The PDK used here is ASAP7 with modified .lib files: the timing, capacitance and power values were changed, while the .lef, .gds and wire RC files are unchanged. All results below are for the modified .lib, and differ from what the original PDK gives.

File: src/rtl/pwm_gen.sv
// Serial-loaded PWM generator: duty value arrives MSB first through a shift register and is compared against an external counter.
// Optional macro PWM_GEN_SHADOW_EN defers duty updates to the next counter==0 edge via a shadow register.
module pwm_gen #(
  parameter int WIDTH = 8
) (
  input  logic             clk,
  input  logic             reset,
  input  logic             load,
  input  logic             shift_enable,
  input  logic             S_in,
  input  logic [WIDTH-1:0] counter,
  output logic             pwm_signal
);

  logic [WIDTH-1:0] shift_q, shift_d;
  logic [WIDTH-1:0] duty_q, duty_d;
  logic             pwm_q, pwm_d;

`ifdef PWM_GEN_SHADOW_EN
  logic [WIDTH-1:0] shadow_q, shadow_d;
  logic             pend_q, pend_d;
`endif

  always_comb begin
    shift_d = shift_q;
    duty_d  = duty_q;
    if (shift_enable) begin
      shift_d = {shift_q[WIDTH-2:0], S_in};
    end
`ifdef PWM_GEN_SHADOW_EN
    shadow_d = shadow_q;
    pend_d   = pend_q;
    if (load) begin
      shadow_d = shift_q;
      pend_d   = 1'b1;
    end
    // Transfer is allowed on the load edge itself when the counter is already at zero.
    if (pend_d && (counter == '0)) begin
      duty_d = shadow_d;
      pend_d = 1'b0;
    end
`else
    if (load) begin
      duty_d = shift_q;
    end
`endif
    // Compare uses the duty value in force before this edge.
    pwm_d = (counter < duty_q);
  end

  always_ff @(posedge clk) begin
    if (reset) begin
      shift_q <= '0;
      duty_q  <= '0;
      pwm_q   <= 1'b0;
`ifdef PWM_GEN_SHADOW_EN
      shadow_q <= '0;
      pend_q   <= 1'b0;
`endif
    end else begin
      shift_q <= shift_d;
      duty_q  <= duty_d;
      pwm_q   <= pwm_d;
`ifdef PWM_GEN_SHADOW_EN
      shadow_q <= shadow_d;
      pend_q   <= pend_d;
`endif
    end
  end

  assign pwm_signal = pwm_q;

endmodule

File: config.mk
export PLATFORM = asap7
export DESIGN_NAME = pwm_gen
export DESIGN_NICKNAME = d
export VERILOG_FILES = /design/src/rtl/pwm_gen.sv
export SDC_FILE = /design/constraint.sdc
export NUM_CORES = 1
export LEC_CHECK = 0
export BC_NLDM_LIB_FILES = /design/modified/asap7sc7p5t_AO_RVT_FF_nldm_211120.lib /design/modified/asap7sc7p5t_INVBUF_RVT_FF_nldm_220122.lib /design/modified/asap7sc7p5t_OA_RVT_FF_nldm_211120.lib /design/modified/asap7sc7p5t_SIMPLE_RVT_FF_nldm_211120.lib /design/modified/asap7sc7p5t_SEQ_RVT_FF_nldm_220123.lib
export BUFFER_PORTS_ARGS = -buffer_cell BUFx2_ASAP7_75t_R
export CAP_MARGIN = 20
export CORE_UTILIZATION = 27
export CORNER = BC
export CTS_CLUSTER_DIAMETER = 30
export DETAILED_ROUTE_END_ITERATION = 6
export GPL_TIMING_DRIVEN = 0
export PLACE_DENSITY = 0.47
export SLEW_MARGIN = 10
export SYNTH_ARGS = -nofsm -noshare
export SYNTH_HDL_FRONTEND = slang
export SYNTH_SLANG_ARGS = --single-unit
File: constraint.sdc
# times in ps, capacitances in fF
create_clock -name clk -period 585 [get_ports clk]
set_input_delay 117 -clock clk [delete_from_list [all_inputs] [get_ports clk]]
set_output_delay 117 -clock clk [all_outputs]
set_load 1 [all_outputs]
File: asap7_excerpts/config.mk
# From asap7/config.mk (excerpt)
# A value set with ?= is a default, which the design's own settings replace.
export DONT_USE_CELLS          = *x1p*_ASAP7* *xp*_ASAP7*
export DONT_USE_CELLS          += SDF* ICG*
export IO_PLACER_H             ?= M4
export IO_PLACER_V             ?= M5
export MIN_ROUTING_LAYER       ?= M2
export MIN_CLK_ROUTING_LAYER   ?= M4
export MAX_ROUTING_LAYER       ?= M7
File: asap7_excerpts/tech.lef
# From asap7/lef/asap7_tech_1x_201209.lef (excerpt)
LAYER M1
  TYPE ROUTING ;
  DIRECTION VERTICAL ;
  PITCH 0.036 ;
  WIDTH 0.018 ;
END M1
LAYER M2
  TYPE ROUTING ;
  DIRECTION HORIZONTAL ;
  WIDTH 0.018 ;
  PITCH 0.045 0.036 ;
END M2
LAYER M3
  TYPE ROUTING ;
  DIRECTION VERTICAL ;
  PITCH 0.036 ;
  WIDTH 0.018 ;
END M3
LAYER M4
  TYPE ROUTING ;
  DIRECTION HORIZONTAL ;
  PITCH 0.048 ;
  WIDTH 0.024 ;
END M4
LAYER M5
  TYPE ROUTING ;
  DIRECTION VERTICAL ;
  PITCH 0.048 ;
  WIDTH 0.024 ;
END M5
LAYER M6
  TYPE ROUTING ;
  DIRECTION HORIZONTAL ;
  PITCH 0.064 ;
  WIDTH 0.032 ;
END M6
LAYER M7
  TYPE ROUTING ;
  DIRECTION VERTICAL ;
  PITCH 0.064 ;
  WIDTH 0.032 ;
  TYPE ROUTING ;
  DIRECTION VERTICAL ;
END M7
# From asap7/lef/asap7sc7p5t_28_R_1x_220121a.lef (excerpt)
SITE asap7sc7p5t
  CLASS CORE ;
  SIZE 0.054 BY 0.270 ;
END asap7sc7p5t
File: asap7_excerpts/setRC.tcl
# From asap7/setRC.tcl (excerpt)
# Resistance in kohm and capacitance in fF, per um of wire. Final timing uses extracted values instead.
set_layer_rc -layer M2 -resistance 4.62311E-02 -capacitance 1.84542E-01
set_layer_rc -layer M3 -resistance 3.63251E-02 -capacitance 1.53955E-01
set_layer_rc -layer M4 -resistance 2.03083E-02 -capacitance 1.89434E-01
set_layer_rc -layer M5 -resistance 1.93005E-02 -capacitance 1.71593E-01
set_layer_rc -layer M6 -resistance 1.18619E-02 -capacitance 1.76146E-01
set_layer_rc -layer M7 -resistance 1.25311E-02 -capacitance 1.47030E-01
set_wire_rc -signal -resistance 3.23151E-02 -capacitance 1.73323E-01
set_wire_rc -clock -resistance 5.13971E-02 -capacitance 1.44549E-01
File: asap7_excerpts/modified/cells.lib
/* modified .lib: these are not the original PDK's values */
/* Excerpt of the modified library that the flow read. Cells: for some kinds of gate, the type with
   the most total area after synthesis of run 1. Some cells of the worst setup path after layout of
   run 1 are included. Some of that path's arcs have their delay table, with only the index points
   near the path's slews and loads. Further tables are examples, with their first few index points
   only. All files have the units and conditions of the first. Everything else is left out. */
/* /design/modified/asap7sc7p5t_AO_RVT_FF_nldm_211120.lib (modified) */
library (asap7sc7p5t_AO_RVT_FF_nldm_211120) {
  delay_model : table_lookup;
  capacitive_load_unit (1,ff);
  leakage_power_unit : "1pW";
  time_unit : "1ps";
  voltage_unit : "1V";
  input_threshold_pct_fall : 50;
  input_threshold_pct_rise : 50;
  nom_voltage : 0.77;
  output_threshold_pct_fall : 50;
  output_threshold_pct_rise : 50;
  slew_lower_threshold_pct_fall : 10;
  slew_lower_threshold_pct_rise : 10;
  slew_upper_threshold_pct_fall : 90;
  slew_upper_threshold_pct_rise : 90;
  lu_table_template (delay_template_7x7_x1) {
    variable_1 : input_net_transition;
    variable_2 : total_output_net_capacitance;
  }
  cell (AOI211x1_ASAP7_75t_R) {
    area : 0.17496;
    leakage_power () {
      value : 52.3718;
    }
    pin (Y) {
      direction : output;
      function : "(!A1 * !B * !C) + (!A2 * !B * !C)";
      timing () {
        related_pin : "A1";
        timing_sense : negative_unate;
        timing_type : combinational;
        cell_rise (delay_template_7x7_x1) {
          index_1 ("5, 10");
          index_2 ("0.72, 1.44, 2.88");
          values ( \
            "10.5893, 13.6203, 19.6231", \
            "11.7451, 14.7901, 20.8025" \
          );
        }
      }
    }
    pin (A1) {
      direction : input;
      capacitance : 0.824193;
    }
    pin (A2) {
      direction : input;
      capacitance : 0.8973;
    }
    pin (B) {
      direction : input;
      capacitance : 0.877566;
    }
    pin (C) {
      direction : input;
      capacitance : 0.953712;
    }
  }
}
/* /design/modified/asap7sc7p5t_INVBUF_RVT_FF_nldm_220122.lib (modified) */
library (asap7sc7p5t_INVBUF_RVT_FF_nldm_211120) {
  lu_table_template (delay_template_7x7_x1) {
    variable_1 : input_net_transition;
    variable_2 : total_output_net_capacitance;
  }
  cell (BUFx2_ASAP7_75t_R) {
    area : 0.0729;
    pin (Y) {
      direction : output;
      function : "A";
      timing () {
        related_pin : "A";
        timing_sense : positive_unate;
        timing_type : combinational;
        cell_fall (delay_template_7x7_x1) {
          index_1 ("5, 10");
          index_2 ("1.44, 2.88");
          values ( \
            "23.4414, 27.3096", \
            "26.3077, 30.1789" \
          );
        }
      }
    }
    pin (A) {
      direction : input;
      capacitance : 0.432782;
    }
  }
  cell (BUFx6f_ASAP7_75t_R) {
    area : 0.1458;
    leakage_power () {
      value : 399.223;
    }
    pin (Y) {
      direction : output;
      function : "A";
    }
    pin (A) {
      direction : input;
      capacitance : 0.99987;
    }
  }
  cell (INVx1_ASAP7_75t_R) {
    area : 0.04374;
    leakage_power () {
      value : 36.5301;
    }
    pin (Y) {
      direction : output;
      function : "!A";
      timing () {
        related_pin : "A";
        timing_sense : negative_unate;
        timing_type : combinational;
        cell_fall (delay_template_7x7_x1) {
          index_1 ("10, 20");
          index_2 ("0.72, 1.44");
          values ( \
            "5.67401, 7.61924", \
            "7.14374, 9.75379" \
          );
        }
      }
    }
    pin (A) {
      direction : input;
      capacitance : 0.635856;
    }
  }
}
/* /design/modified/asap7sc7p5t_OA_RVT_FF_nldm_211120.lib (modified) */
library (asap7sc7p5t_OA_RVT_FF_nldm_211120) {
  lu_table_template (delay_template_7x7_x1) {
    variable_1 : input_net_transition;
    variable_2 : total_output_net_capacitance;
  }
  power_lut_template (power_template_7x7_x1) {
    variable_1 : input_transition_time;
    variable_2 : total_output_net_capacitance;
  }
  cell (OA211x2_ASAP7_75t_R) {
    area : 0.11664;
    leakage_power () {
      value : 156.015;
    }
    pin (Y) {
      direction : output;
      function : "(A1 * B * C) + (A2 * B * C)";
      timing () {
        related_pin : "A1";
        timing_sense : positive_unate;
        timing_type : combinational;
        cell_rise (delay_template_7x7_x1) {
          index_1 ("5, 10, 20");
          index_2 ("1.44, 2.88");
          values ( \
            "36.2013, 41.5953", \
            "38.8562, 44.0712", \
            "43.9676, 49.3093" \
          );
        }
      }
      internal_power () {
        related_pin : "C";
        when : "(!A1 * A2 * B)";
        rise_power (power_template_7x7_x1) {
          index_1 ("5, 10, 20");
          index_2 ("1.44, 2.88, 5.76");
          values ( \
            "0.176566, 0.181182, 0.188286", \
            "0.174928, 0.179388, 0.186554", \
            "0.172896, 0.176664, 0.178861" \
          );
        }
      }
    }
    pin (A1) {
      direction : input;
      capacitance : 0.546578;
    }
    pin (A2) {
      direction : input;
      capacitance : 0.576123;
    }
    pin (B) {
      direction : input;
      capacitance : 0.441387;
    }
    pin (C) {
      direction : input;
      capacitance : 0.451734;
    }
  }
}
/* /design/modified/asap7sc7p5t_SIMPLE_RVT_FF_nldm_211120.lib (modified) */
library (asap7sc7p5t_SIMPLE_RVT_FF_nldm_250407) {
  lu_table_template (delay_template_7x7) {
    variable_1 : input_net_transition;
    variable_2 : total_output_net_capacitance;
  }
  power_lut_template (power_template_7x7) {
    variable_1 : input_transition_time;
    variable_2 : total_output_net_capacitance;
  }
  cell (AND2x4_ASAP7_75t_R) {
    area : 0.1458;
    cell_leakage_power : 279.658;
    leakage_power () {
      value : 279.658;
    }
    pin (Y) {
      direction : output;
      function : "(A * B)";
      timing () {
        related_pin : "A";
        timing_sense : positive_unate;
        timing_type : combinational;
        cell_rise (delay_template_7x7) {
          index_1 ("5, 10");
          index_2 ("2.88, 5.76, 11.52");
          values ( \
            "25.0616, 29.484, 37.1173", \
            "26.7868, 31.2101, 38.8469" \
          );
        }
      }
    }
    pin (A) {
      direction : input;
      capacitance : 1.01546;
    }
    pin (B) {
      direction : input;
      capacitance : 0.97857;
    }
  }
  cell (MAJx2_ASAP7_75t_R) {
    area : 0.13122;
    cell_leakage_power : 135.031;
    leakage_power () {
      value : 135.031;
    }
    pin (Y) {
      direction : output;
      function : "(A * B) + (A * C) + (B * C)";
      timing () {
        related_pin : "A";
        timing_sense : positive_unate;
        timing_type : combinational;
        cell_rise (delay_template_7x7) {
          index_1 ("5, 10");
          index_2 ("1.44, 2.88");
          values ( \
            "28.3004, 32.6789", \
            "30.76, 35.1317" \
          );
        }
      }
    }
    pin (A) {
      direction : input;
      capacitance : 0.620484;
    }
    pin (B) {
      direction : input;
      capacitance : 1.17566;
    }
    pin (C) {
      direction : input;
      capacitance : 1.01244;
    }
  }
  cell (NAND2x1_ASAP7_75t_R) {
    area : 0.08748;
    cell_leakage_power : 83.246;
    leakage_power () {
      value : 83.246;
    }
    pin (Y) {
      direction : output;
      function : "(!A) + (!B)";
      timing () {
        related_pin : "A";
        timing_sense : negative_unate;
        timing_type : combinational;
        cell_rise (delay_template_7x7) {
          index_1 ("5, 10, 20");
          index_2 ("0.72, 1.44, 2.88");
          values ( \
            "14.1915, 17.8557, 24.9782", \
            "17.191, 20.877, 28.048", \
            "22.4986, 26.8843, 34.3381" \
          );
        }
      }
      internal_power () {
        related_pin : "B";
        rise_power (power_template_7x7) {
          index_1 ("5, 10, 20");
          index_2 ("0.72, 1.44, 2.88");
          values ( \
            "0.150215, 0.164234, 0.177061", \
            "0.137005, 0.149168, 0.163315", \
            "0.132335, 0.139611, 0.149373" \
          );
        }
      }
    }
    pin (A) {
      direction : input;
      capacitance : 1.07898;
    }
    pin (B) {
      direction : input;
      capacitance : 1.08055;
    }
  }
  cell (NOR2x1_ASAP7_75t_R) {
    area : 0.08748;
    cell_leakage_power : 87.6172;
    leakage_power () {
      value : 87.6172;
    }
    pin (Y) {
      direction : output;
      function : "(!A * !B)";
      timing () {
        related_pin : "A";
        timing_sense : negative_unate;
        timing_type : combinational;
        cell_rise (delay_template_7x7) {
          index_1 ("5, 10, 20");
          index_2 ("0.72, 1.44, 2.88");
          values ( \
            "9.26698, 11.8471, 16.8934", \
            "10.9315, 13.594, 18.6655", \
            "13.076, 16.2504, 21.8857" \
          );
        }
      }
    }
    pin (A) {
      direction : input;
      capacitance : 0.871552;
    }
    pin (B) {
      direction : input;
      capacitance : 0.883352;
    }
  }
  cell (OR4x1_ASAP7_75t_R) {
    area : 0.10206;
    cell_leakage_power : 90.8258;
    leakage_power () {
      value : 90.8258;
    }
    pin (Y) {
      direction : output;
      function : "(A) + (B) + (C) + (D)";
      timing () {
        related_pin : "A";
        timing_sense : positive_unate;
        timing_type : combinational;
        cell_rise (delay_template_7x7) {
          index_1 ("5, 10");
          index_2 ("0.72, 1.44, 2.88");
          values ( \
            "18.6278, 22.474, 29.6871", \
            "21.2894, 25.1402, 32.3744" \
          );
        }
      }
    }
    pin (A) {
      direction : input;
      capacitance : 0.459851;
    }
    pin (B) {
      direction : input;
      capacitance : 0.429551;
    }
    pin (C) {
      direction : input;
      capacitance : 0.428634;
    }
    pin (D) {
      direction : input;
      capacitance : 0.44131;
    }
  }
  cell (XNOR2x2_ASAP7_75t_R) {
    area : 0.16038;
    cell_leakage_power : 225.373;
    leakage_power () {
      value : 225.373;
    }
    pin (Y) {
      direction : output;
      function : "(A * B) + (!A * !B)";
      timing () {
        related_pin : "A";
        timing_sense : non_unate;
        timing_type : combinational;
        cell_rise (delay_template_7x7) {
          index_1 ("5, 10");
          index_2 ("1.44, 2.88, 5.76");
          values ( \
            "27.9927, 31.0536, 36.5492", \
            "29.5524, 32.6207, 38.1108" \
          );
        }
      }
    }
    pin (A) {
      direction : input;
      capacitance : 0.865792;
    }
    pin (B) {
      direction : input;
      capacitance : 0.811472;
    }
  }
}
/* /design/modified/asap7sc7p5t_SEQ_RVT_FF_nldm_220123.lib (modified) */
library (asap7sc7p5t_SEQ_RVT_FF_nldm_220123) {
  lu_table_template (delay_template_7x7) {
    variable_1 : input_net_transition;
    variable_2 : total_output_net_capacitance;
  }
  power_lut_template (passive_power_template_7x1) {
    variable_1 : input_transition_time;
  }
  cell (DFFHQNx1_ASAP7_75t_R) {
    area : 0.2916;
    leakage_power () {
      value : 158.233;
    }
    pin (QN) {
      direction : output;
      function : "IQN";
      timing () {
        related_pin : "CLK";
        timing_sense : non_unate;
        timing_type : rising_edge;
        cell_rise (delay_template_7x7) {
          index_1 ("10, 20, 40");
          index_2 ("0.72, 1.44");
          values ( \
            "49.8122, 54.4532", \
            "53.4273, 58.1272", \
            "58.6525, 63.361" \
          );
        }
      }
    }
    pin (CLK) {
      direction : input;
      capacitance : 0.454149;
      internal_power () {
        when : "(!D * !QN)";
        fall_power (passive_power_template_7x1) {
          index_1 ("5, 10");
          values ( \
            "0.576651, 0.571996" \
          );
        }
      }
    }
    pin (D) {
      direction : input;
      capacitance : 0.540574;
    }
    ff (IQN,IQNN) {
      clocked_on : "CLK";
      next_state : "!D";
    }
  }
}
The following results are with the modified .lib, not the original.
### Cells and area after synthesis of run 1, for the excerpt's cell types

Cells by type:

| library cell | count | area (sq um) |
|---|---|---|
| DFFHQNx1 | 17 | 4.957 |
| OA211x2 | 16 | 1.866 |
| NAND2x1 | 17 | 1.487 |
| INVx1 | 15 | 0.656 |
| XNOR2x2 | 4 | 0.642 |
| OR4x1 | 2 | 0.204 |
| AOI211x1 | 1 | 0.175 |
| NOR2x1 | 2 | 0.175 |
| AND2x4 | 1 | 0.146 |
| BUFx6f | 1 | 0.146 |
| MAJx2 | 1 | 0.131 |
| BUFx2 | 1 | 0.073 |
| types not in the excerpt (10) | 10 | 1.123 |
| total | 88 | 11.781 |

### Worst setup path after layout of run 1, arc by arc

With extracted wires. A load is pins plus wire; the timer also models wire resistance, so a delay can differ from the table's value at that load.

| launch | value |
|---|---|
| path kind | register to output |
| launch clock arrival | 56.1 ps |

Arcs:

| library cell | timing arc | transitions | input wire delay (ps) | slew at the input (ps) | fanout | load capacitance (fF) | arc delay (ps) | output arrival (ps) |
|---|---|---|---|---|---|---|---|---|
| DFFHQNx1 | CLK to QN | rise to rise | 0.0 | 35.4 | 1 | 0.66 | 57.0 | 113.2 |
| INVx1 | A to Y | rise to fall | 0.0 | 16.8 | 1 | 0.53 | 6.0 | 119.2 |
| BUFx2 | A to Y | fall to fall | 0.0 | 6.7 | 1 | 1.19 | 23.7 | 143.0 |

| at the end point | value |
|---|---|
| arrival time | 143.1 ps |
| required time | 468.0 ps |
| setup slack | 324.9 ps |

The following results are with the modified .lib, not the original.
==> results.md, run 1 <==
- Status: finished clean
- Die Wd: 8.605 um
- Min Tclk post-route: 260.1 ps
- I/O Pins: 14
- Routed WL: 183 um
- Initial Util: 27.82%
- Detail Route M4 WL: 10 um
- Layout Area Growth over Synthesis: 21.41%
- Ys Warns: 1
- Hold Path Class: reg2reg
- # diodes: 0
- Die ar.: 74.05 um2
- Drt drc: 0
- Sinks on Clock Net: 17
- Relative slew slack: 86.29%
- Synthesized flop and latch total: 17
- Setup TNS: 0 ps
- Tightest Pin Transition: 43.88 ps
- Setup CP Type: reg2out
- Leak: 10.20 nW
- Drt wl/cell: 1.212 um
- Global-route wire length before repair: 304 um
- Vias in the first global route: 749
- Clock Skew: 1.902 ps
- Antenna Nets Post-Route: 0
- Worst-path fanout max: 1
- Max Cap Violations: 0
- Cell total after placement: 147
- Xor-xnor portion of the synthesized cell area: 6.931%
- Critical Path Start Type: register
- Fillcell total: 226
- Largest net degree at the start of global routing: 11
- Clock latency on the worst-skew pair: 55 ps
- Pwr/cell area: 5398 nW/um2
- Distinct cells, synth: 22
- CTS clk-pin slew, worst paths: 35 ps
- Post-CTS setup buffers: 0
- Synthesized net count: 101
- Clock Path Buffers: 2
- CTS tree: built
- Dpl cell area: 13.98 um2
- Data arrival time of the worst path: 143 ps
- Final Hold Vio Count: 0
- Final-report setup violation count: 0
- Wire length on M2: 90 um
- Cell Count, Final, Fillers Out: 151
- Critical Path RT: 468 ps
- Clk root buf: BUFx2
- Final Wtd Congestion: 0.4909
- Syn avg cell area: 0.1339 um2
- Share of cells above drive strength 1: 41.75%
- Initial drt markers: 9
- # rows: 24
- CORE AREA: 42.34 um2
- Detailed Place HPWL: 143.3 um
- GR Overflow Total: 0
- Via/cell ratio: 4.834
- CTS Hold Bufs: 0
- H-tree depth: 1
- Final design area excluding fillers: 14.30 um2
- CP Capture Type: output pin
- Max-slew violation count: 0
- Pre-antenna DRT Iters: 2
- Final Power: 0.07720 mW
- Fin nets: 117
- Commonest non-fill, non-tap cells in the layout: NAND2x1, DFFHQNx1, OA211x2, INVx1, BUFx2
- Detailed-route via count: 730
- Synthesized area: 11.78 um2
- Finished Core Util: 33.78%
- Post-CTS Resized: 0
- Fin crit share: 44.46%
- Sequential area share after synthesis: 42.08%
- Total global-route track usage: 3.205%
- Setup repair after global routing missed its margin: no
- Mapped Cells: 88
- FMAX: 3845 MHz
- Post-synthesis simple-gate area fraction: 19.06%
- Compound-Gate Fraction of Synth Area: 21.16%
- TritonCTS buffer count: 3
- Routed wl M3: 78 um
- Die Height: 8.605 um
- Adder-cell share of the synthesized area: 1.114%
- Max VDD drop: 0.8571 mV
- Largest family of logic cells by synthesized area: compound AO/OA/AOI/OAI gates
- Port bufs: 11
[final timing paths]
check / startpoint / to / slack [ps] / cells past startpoint
worst max-delay path: pwm_signal / pwm_signal / 325 / 2
worst min-delay path: shift_q[3] / shift_q[4] / 86 / 2
worst max register to register: duty_q[4] / pwm_signal / 376 / 4
worst min register to register: shift_q[3] / shift_q[4] / 86 / 2
[registers in the layout, summed over array words and instances (netlist names)]
| register | cells |
|---|---|
| shift_q | 8 |
| duty_q | 8 |
| pwm_signal | 1 |
[through the flow]
step / setup slack (ps) / hold slack [ps]
3_5_place_dp: 295.2 / 83.06
3_3_place_gp: 296.3 / 83.18
5_1_grt: 319.8 / 90.07
6_report: 324.9 / 86.39
4_1_cts: 324.3 / 86.80
2_1_floorplan: 327.1 / 81.07
[layout make-up]
| type | count | area [um2] | area share, % |
|---|---|---|---|
| Sequential cell | 17 | 4.957 | 34.66 |
| Tap cell | 48 | 1.400 | 9.786 |
| Inverter | 16 | 0.7144 | 4.995 |
| Multi-Input combinational cell | 51 | 5.686 | 39.76 |
| Timing Repair Buffer | 11 | 0.8019 | 5.607 |
| Clock buffer | 4 | 0.3208 | 2.243 |
| Buffer | 4 | 0.4228 | 2.956 |
[worst max-delay path: stages, from the launching register on]
cell and delay (ps):
DFFHQNx1 57, INVx1 6, BUFx2 24
[per-layer routing]
metal / up-vias / track usage, % / share of wire [%]
M5: 0 / 1.264 / 1.6
M6: 0 / 0 / 0
M3: 20 / 5.443 / 43
M1: 320 / - / -
M4: 4 / 1.371 / 5.5
M7: - / 0 / 0
M2: 386 / 7.613 / 49
[cells in the mapped netlist]
cell	instances	area, um2
OR4x1	2	0.2041
XNOR2x1	1	0.1750
BUFx6f	1	0.1458
INVx1	15	0.6561
BUFx2	1	0.07290
XNOR2x2	4	0.6415
DFFHQNx1	17	4.957
OR5x1	1	0.1166
NAND2x1	17	1.487
BUFx3	1	0.08748
AO22x1	1	0.1312
OAI21x1	1	0.1166
MAJx2	1	0.1312
BUFx4f	1	0.1166
AND2x4	1	0.1458
AOI211x1	1	0.1750
AND4x2	1	0.1166
AOI21x1	1	0.1166
NOR2x1	2	0.1750
AO21x1	1	0.08748
INVx2	1	0.05832
OA211x2	16	1.866
[kinds of logic (layout without fill, tap and decap cells)]
family / count (synthesis) / in the layout
simple gates: 24 / 24
compound gates: 21 / 21
buf+inv: 20 / 35
flops: 17 / 17
xor+xnor: 5 / 5
fa+ha+maj: 1 / 1
[report_power, final]
part           internal (mW)  switching [mW]  leakage [nW]
Clock                 0.0112          0.0123         0.316
Sequential            0.0370         0.00267          2.88
Combinational        0.00774         0.00635          7.00
No activity file was read; power rests on OpenSTA's default activity.
==> run 2: changes to the inputs <==
--- a/config.mk
+++ b/config.mk
@@ -13,7 +13,7 @@
 export CTS_CLUSTER_DIAMETER = 30
 export DETAILED_ROUTE_END_ITERATION = 6
 export GPL_TIMING_DRIVEN = 0
-export PLACE_DENSITY = 0.47
+export PLACE_DENSITY = 0.48
 export SLEW_MARGIN = 10
 export SYNTH_ARGS = -nofsm -noshare
 export SYNTH_HDL_FRONTEND = slang
==> constraint.sdc (replaced) <==
# times in ps, capacitances in fF
create_clock -name clk -period 230 [get_ports clk]
set_input_delay 46 -clock clk [delete_from_list [all_inputs] [get_ports clk]]
set_output_delay 46 -clock clk [all_outputs]
set_load 1 [all_outputs]
The following results are with the modified .lib, not the original.
==> results.md, run 2 (synthesis gave the netlist of run 1 again) <==
- Status: finished clean
- Detailed-route via count: 735
- RR Startpoint: duty_q[4]
- Final Power: 0.1879 mW
- Reg2reg setup slack: 22 ps
- M2 Usage GRT: 8.199%
- Largest net degree at the start of global routing: 11
- CORE AREA: 42.34 um2
- Crit-path leading delay family: simple AND/OR/NAND/NOR gates
- Tightest Pin Transition: 44.49 ps
- Setup TNS: 0 ps
- Reg2Reg Depth: 4
- Worst setup path start: duty_q[4]
- R2R Path End: pwm_signal
- I/O Pins: 14
- Die ar.: 74.05 um2
- Final Wtd Congestion: 0.4976
- Crit-path max cell delay: 72 ps
- Clk root buf: BUFx2
- Worst path slowest cell: DFFHQNx1
- Port bufs: 11
- Commonest non-fill, non-tap cells in the layout: NAND2x1, DFFHQNx1, OA211x2, INVx1, BUFx2
- Critical Path Start Type: register
- Multi-input logic area: 5.686 um2
- # diodes: 0
- Initial drt markers: 19
- H-tree depth: 1
- Pre-antenna DRT Iters: 4
- TritonCTS buffer count: 3
- Cell total after placement: 147
- Antenna Nets Post-Route: 0
- Clock Path Buffers: 2
- Die Wd: 8.605 um
- Total global-route track usage: 3.196%
- WP buf/inv: 0
- Data arrival time of the worst path: 254 ps
- Register area: 4.957 um2
- Sinks on Clock Net: 17
- Leak: 10.12 nW
- CTS Hold Bufs: 0
- Vias in the first global route: 710
- Final Hold Vio Count: 0
- Post-CTS setup buffers: 0
- Hold Crit Depth: 2
- Relative slew slack: 86.10%
- Max VDD drop: 1.833 mV
- Min Tclk post-route: 208.4 ps
- CP cell instances: XNOR2x1 > OR5x1 > AO21x1 > AND4x2
- Cell Count, Final, Fillers Out: 151
- Finished Core Util: 33.68%
- Clock latency on the worst-skew pair: 57 ps
- HP Start: S_in
- Routed WL: 176 um
- Max-slew violation count: 0
- Pwr/cell area: 13180 nW/um2
- CP Capture Type: register
- Fin crit share: 90.61%
- Fillcell total: 211
- Worst-path fanout max: 3
- Via/cell ratio: 4.868
- Drt wl/cell: 1.166 um
- Post-CTS Resized: 0
- Detailed Place HPWL: 142 um
- Layout Area Growth over Synthesis: 21.04%
- Clock Skew: 3.899 ps
- Final-report setup violation count: 0
- Critical Path RT: 276 ps
- Global-route wire length before repair: 299 um
- Hold Path Class: in2reg
- Most Crowded Layer GR: M2
- Share of cells above drive strength 1: 41.75%
- CTS tree: built
- Max Cap Violations: 0
- # rows: 24
- Hold EP: shift_q[0]
- CTS clk-pin slew, worst paths: 36 ps
- GR Util M3: 4.852%
- Setup CP Type: reg2reg
- FMAX: 4798 MHz
- GR Overflow Total: 0
- Initial Util: 27.82%
- M4 usage: 1.207%
- Drt drc: 0
- Fin nets: 117
- Die Height: 8.605 um
- Setup repair after global routing missed its margin: no
==> run 2: cell count changes in the layout (fill, tap and decap cells not counted), sizes merged <==
| cell | change |
|---|---|
| BUF | -1 |
| INV | +1 |
==> run 2: metal layers <==
layer	wire length (um)	vias up	share of wire, %
M4	9	6	5.1
M5	5	0	2.8
M3	69	33	39
M1	-	320	-
M2	91	376	52
M6	0	0	0
M7	0	-	0
==> run 2: stage by stage <==
step / worst slack (ps) / hold WS, ps / area (um2)
global placement: 12.01 / 83.29 / 13.98
detailed placement: 12.75 / 83.24 / 13.98
CTS: 20.48 / 27.97 / 14.26
global route: 16.09 / 26.02 / 14.26
floorplan: 24.64 / 70.48 / 11.78
finish: 21.60 / 29.35 / 14.26
==> run 2: how the worst max path moves through the flow <==
stage | slack [ps] | cells after the start | end
after floorplan | 25 | 4 | pwm_signal
after global placement | 12 | 5 | pwm_signal
after detailed placement | 13 | 5 | pwm_signal
after CTS | 20 | 4 | pwm_signal
after global routing | 16 | 4 | pwm_signal
final | 22 | 4 | pwm_signal
==> run 2: area by class of cell <==
cell class	count	area share, %
sequential	17	34.76
inverter	16	5.010
timing repair buffer	11	5.624
tap	48	9.816
clock buffer	3	1.534
clock inverter	1	0.4090
buffer	4	2.965
multi-input combinational	51	39.88
==> run 2: power by group <==
group	switching, mW	leakage (nW)	total, mW	internal [mW]
Combinational	0.0162	7.00	0.0359	0.0197
Sequential	0.00680	2.88	0.101	0.0940
Clock	0.0319	0.236	0.0512	0.0192
==> run 3: changes to the inputs <==
--- a/config.mk
+++ b/config.mk
@@ -14,6 +14,7 @@
 export DETAILED_ROUTE_END_ITERATION = 6
 export GPL_TIMING_DRIVEN = 0
 export PLACE_DENSITY = 0.48
+export RECOVER_POWER = 50
 export SLEW_MARGIN = 10
 export SYNTH_ARGS = -nofsm -noshare
 export SYNTH_HDL_FRONTEND = slang
==> constraint.sdc (replaced) <==
# times in ps, capacitances in fF
create_clock -name clk -period 190 [get_ports clk]
set_input_delay 38 -clock clk [delete_from_list [all_inputs] [get_ports clk]]
set_output_delay 38 -clock clk [all_outputs]
set_load 1 [all_outputs]
The following results are with the modified .lib, not the original.
==> results.md, run 3 (synthesis gave the netlist of run 1 again) <==
- Total global-route track usage: 3.263%
- Clk pwr share: 29.6%
- Vias in the first global route: 718
- Clock Path Buffers: 2
- Clock latency on the worst-skew pair: 55 ps
- Commonest non-fill, non-tap cells in the layout: NAND2x1, DFFHQNx1, OA211x2, INVx1, BUFx2
- Final-report setup violation count: 1
- Max Cap Violations: 0
- Failing checks: negative setup slack
- Clock Skew: 2.513 ps
- Leak: 10.86 nW
- Fin nets: 121
- Switching Power: 0.06479 mW
- Sw Ratio: 27.10%
- Wire length on M2: 90 um
- Max-slew violation count: 0
- Share of cells above drive strength 1: 43.93%
- FMAX: 4937 MHz
- Die ar.: 74.05 um2
- Final Hold Vio Count: 0
- Final Power: 0.2391 mW
- Drt drc: 0
- Routed WL: 180 um
- Worst Slack Setup Final: -12.53 ps
- Die Wd: 8.605 um
- Critical Path RT: 234 ps
- Detailed Place HPWL: 142 um
- Antenna Nets Post-Route: 0
- Drt wl/cell: 1.161 um
- Critical Path Start Type: register
- # diodes: 0
- Hold Crit Depth: 2
- Detail Route M4 WL: 11 um
- Initial Util: 27.82%
- CP Capture Type: register
- Worst-path fanout max: 3
- Largest net degree at the start of global routing: 11
- Clk root buf: BUFx2
- Initial drt markers: 13
- CTS clk-pin slew, worst paths: 34 ps
- CORE AREA: 42.34 um2
- Routed wl M3: 75 um
- Hold Path Class: in2reg
- Pre-antenna DRT Iters: 3
- Port bufs: 11
- TritonCTS buffer count: 3
- Min Tclk post-route: 202.5 ps
- Tightest Pin Transition: 43.28 ps
- Max VDD drop: 2.796 mV
- Setup repair after global routing missed its margin: yes
- Status: complete, but fails checks
- Pwr/cell area: 16320 nW/um2
- Seq pwr share: 50.8%
- Cell total after placement: 147
- Reg2Reg Depth: 4
- Fillcell total: 214
- Global-route wire length before repair: 306 um
- # rows: 24
- Detailed-route via count: 760
- Internal power: 0.1743 mW
- Layout Area Growth over Synthesis: 24.38%
- CTS tree: built
- Setup CP Type: reg2reg
- Fin crit share: 106.6%
- H-tree depth: 1
- Sinks on Clock Net: 17
- Via/cell ratio: 4.903
- Cell Count, Final, Fillers Out: 155
- Data arrival time of the worst path: 246 ps
- Die Height: 8.605 um
- Relative slew slack: 86.47%
- GR Overflow Total: 0
- Final Wtd Congestion: 0.4982
- Logic pwr share: 19.6%
- I/O Pins: 14
-- run 3: cell count changes in the layout (fill, tap and decap cells not counted), sizes merged --
cell | previous run | this run
BUF | 18 | 23
INV | 17 | 16
-- run 3: repair_timing --
action | 4_1_cts | 5_1_grt
hold buffers | 0 | 0
endpoints found under the setup margin | 1 | 1
gates resized for setup | 0 | 0
setup buffers | 3 | 1
-- run 3: critical path, stage by stage (launching register included) --
cell      delay (ps)
DFFHQNx1          67
AND2x4            34
OR5x1             31
AO21x1            15
AND4x2            44
-- run 3: metal layers --
metal | share of wire, % | up-vias | track usage (%)
M7 | 0 | - | 0
M4 | 6.1 | 3 | 1.317
M1 | - | 329 | -
M2 | 50 | 402 | 8.484
M3 | 42 | 26 | 4.937
M5 | 1.1 | 0 | 1.322
M6 | 0 | 0 | 0
-- run 3: per-stage QoR --
step | hold slack, ps | util (%) | instance area (um2) | setup WS [ps] | setup TNS [ps]
final | 22.35 | 34.61 | 14.65 | -12.53 | -12.53
after global routing | 19.27 | 34.61 | 14.65 | -17.94 | -17.94
after CTS | 21.21 | 34.40 | 14.57 | -12.58 | -12.58
after detailed placement | 82.62 | 33.02 | 13.98 | -20.29 | -73.26
after global placement | 83.25 | 33.02 | 13.98 | -21.33 | -63.81
after floorplan | 62.48 | - | 11.78 | -12.78 | -12.78
-- run 3: path summary, 6_finish.rpt --
check                   from    endpoint  slack [ps]
setup / recovery   duty_q[5]  pwm_signal         -13
hold / removal          S_in  shift_q[0]          22
setup reg to reg   duty_q[5]  pwm_signal         -13
hold reg to reg   shift_q[7]  shift_q[7]          86
-- run 3: final cells by class --
cell class	count	area [um2]	area share, %
flip-flops and latches	17	4.957	33.83
plain buffers	4	0.4228	2.886
clock buffers	4	0.3208	2.189
well taps	48	1.400	9.552
inverters	16	0.7144	4.876
repair buffers	15	1.152	7.861
multi-input cells	51	5.686	38.81
-- run 3: power groups by stage --
stage / Clock, mW / Combinational [mW] / Sequential [mW]
global route: 0.0762 / 0.0498 / 0.122
detailed placement: 0 / 0.0435 / 0.126
global placement: 0 / 0.0430 / 0.126
CTS: 0.0723 / 0.0464 / 0.122
floorplan: 0 / 0.0339 / 0.125
finish: 0.0708 / 0.0469 / 0.121
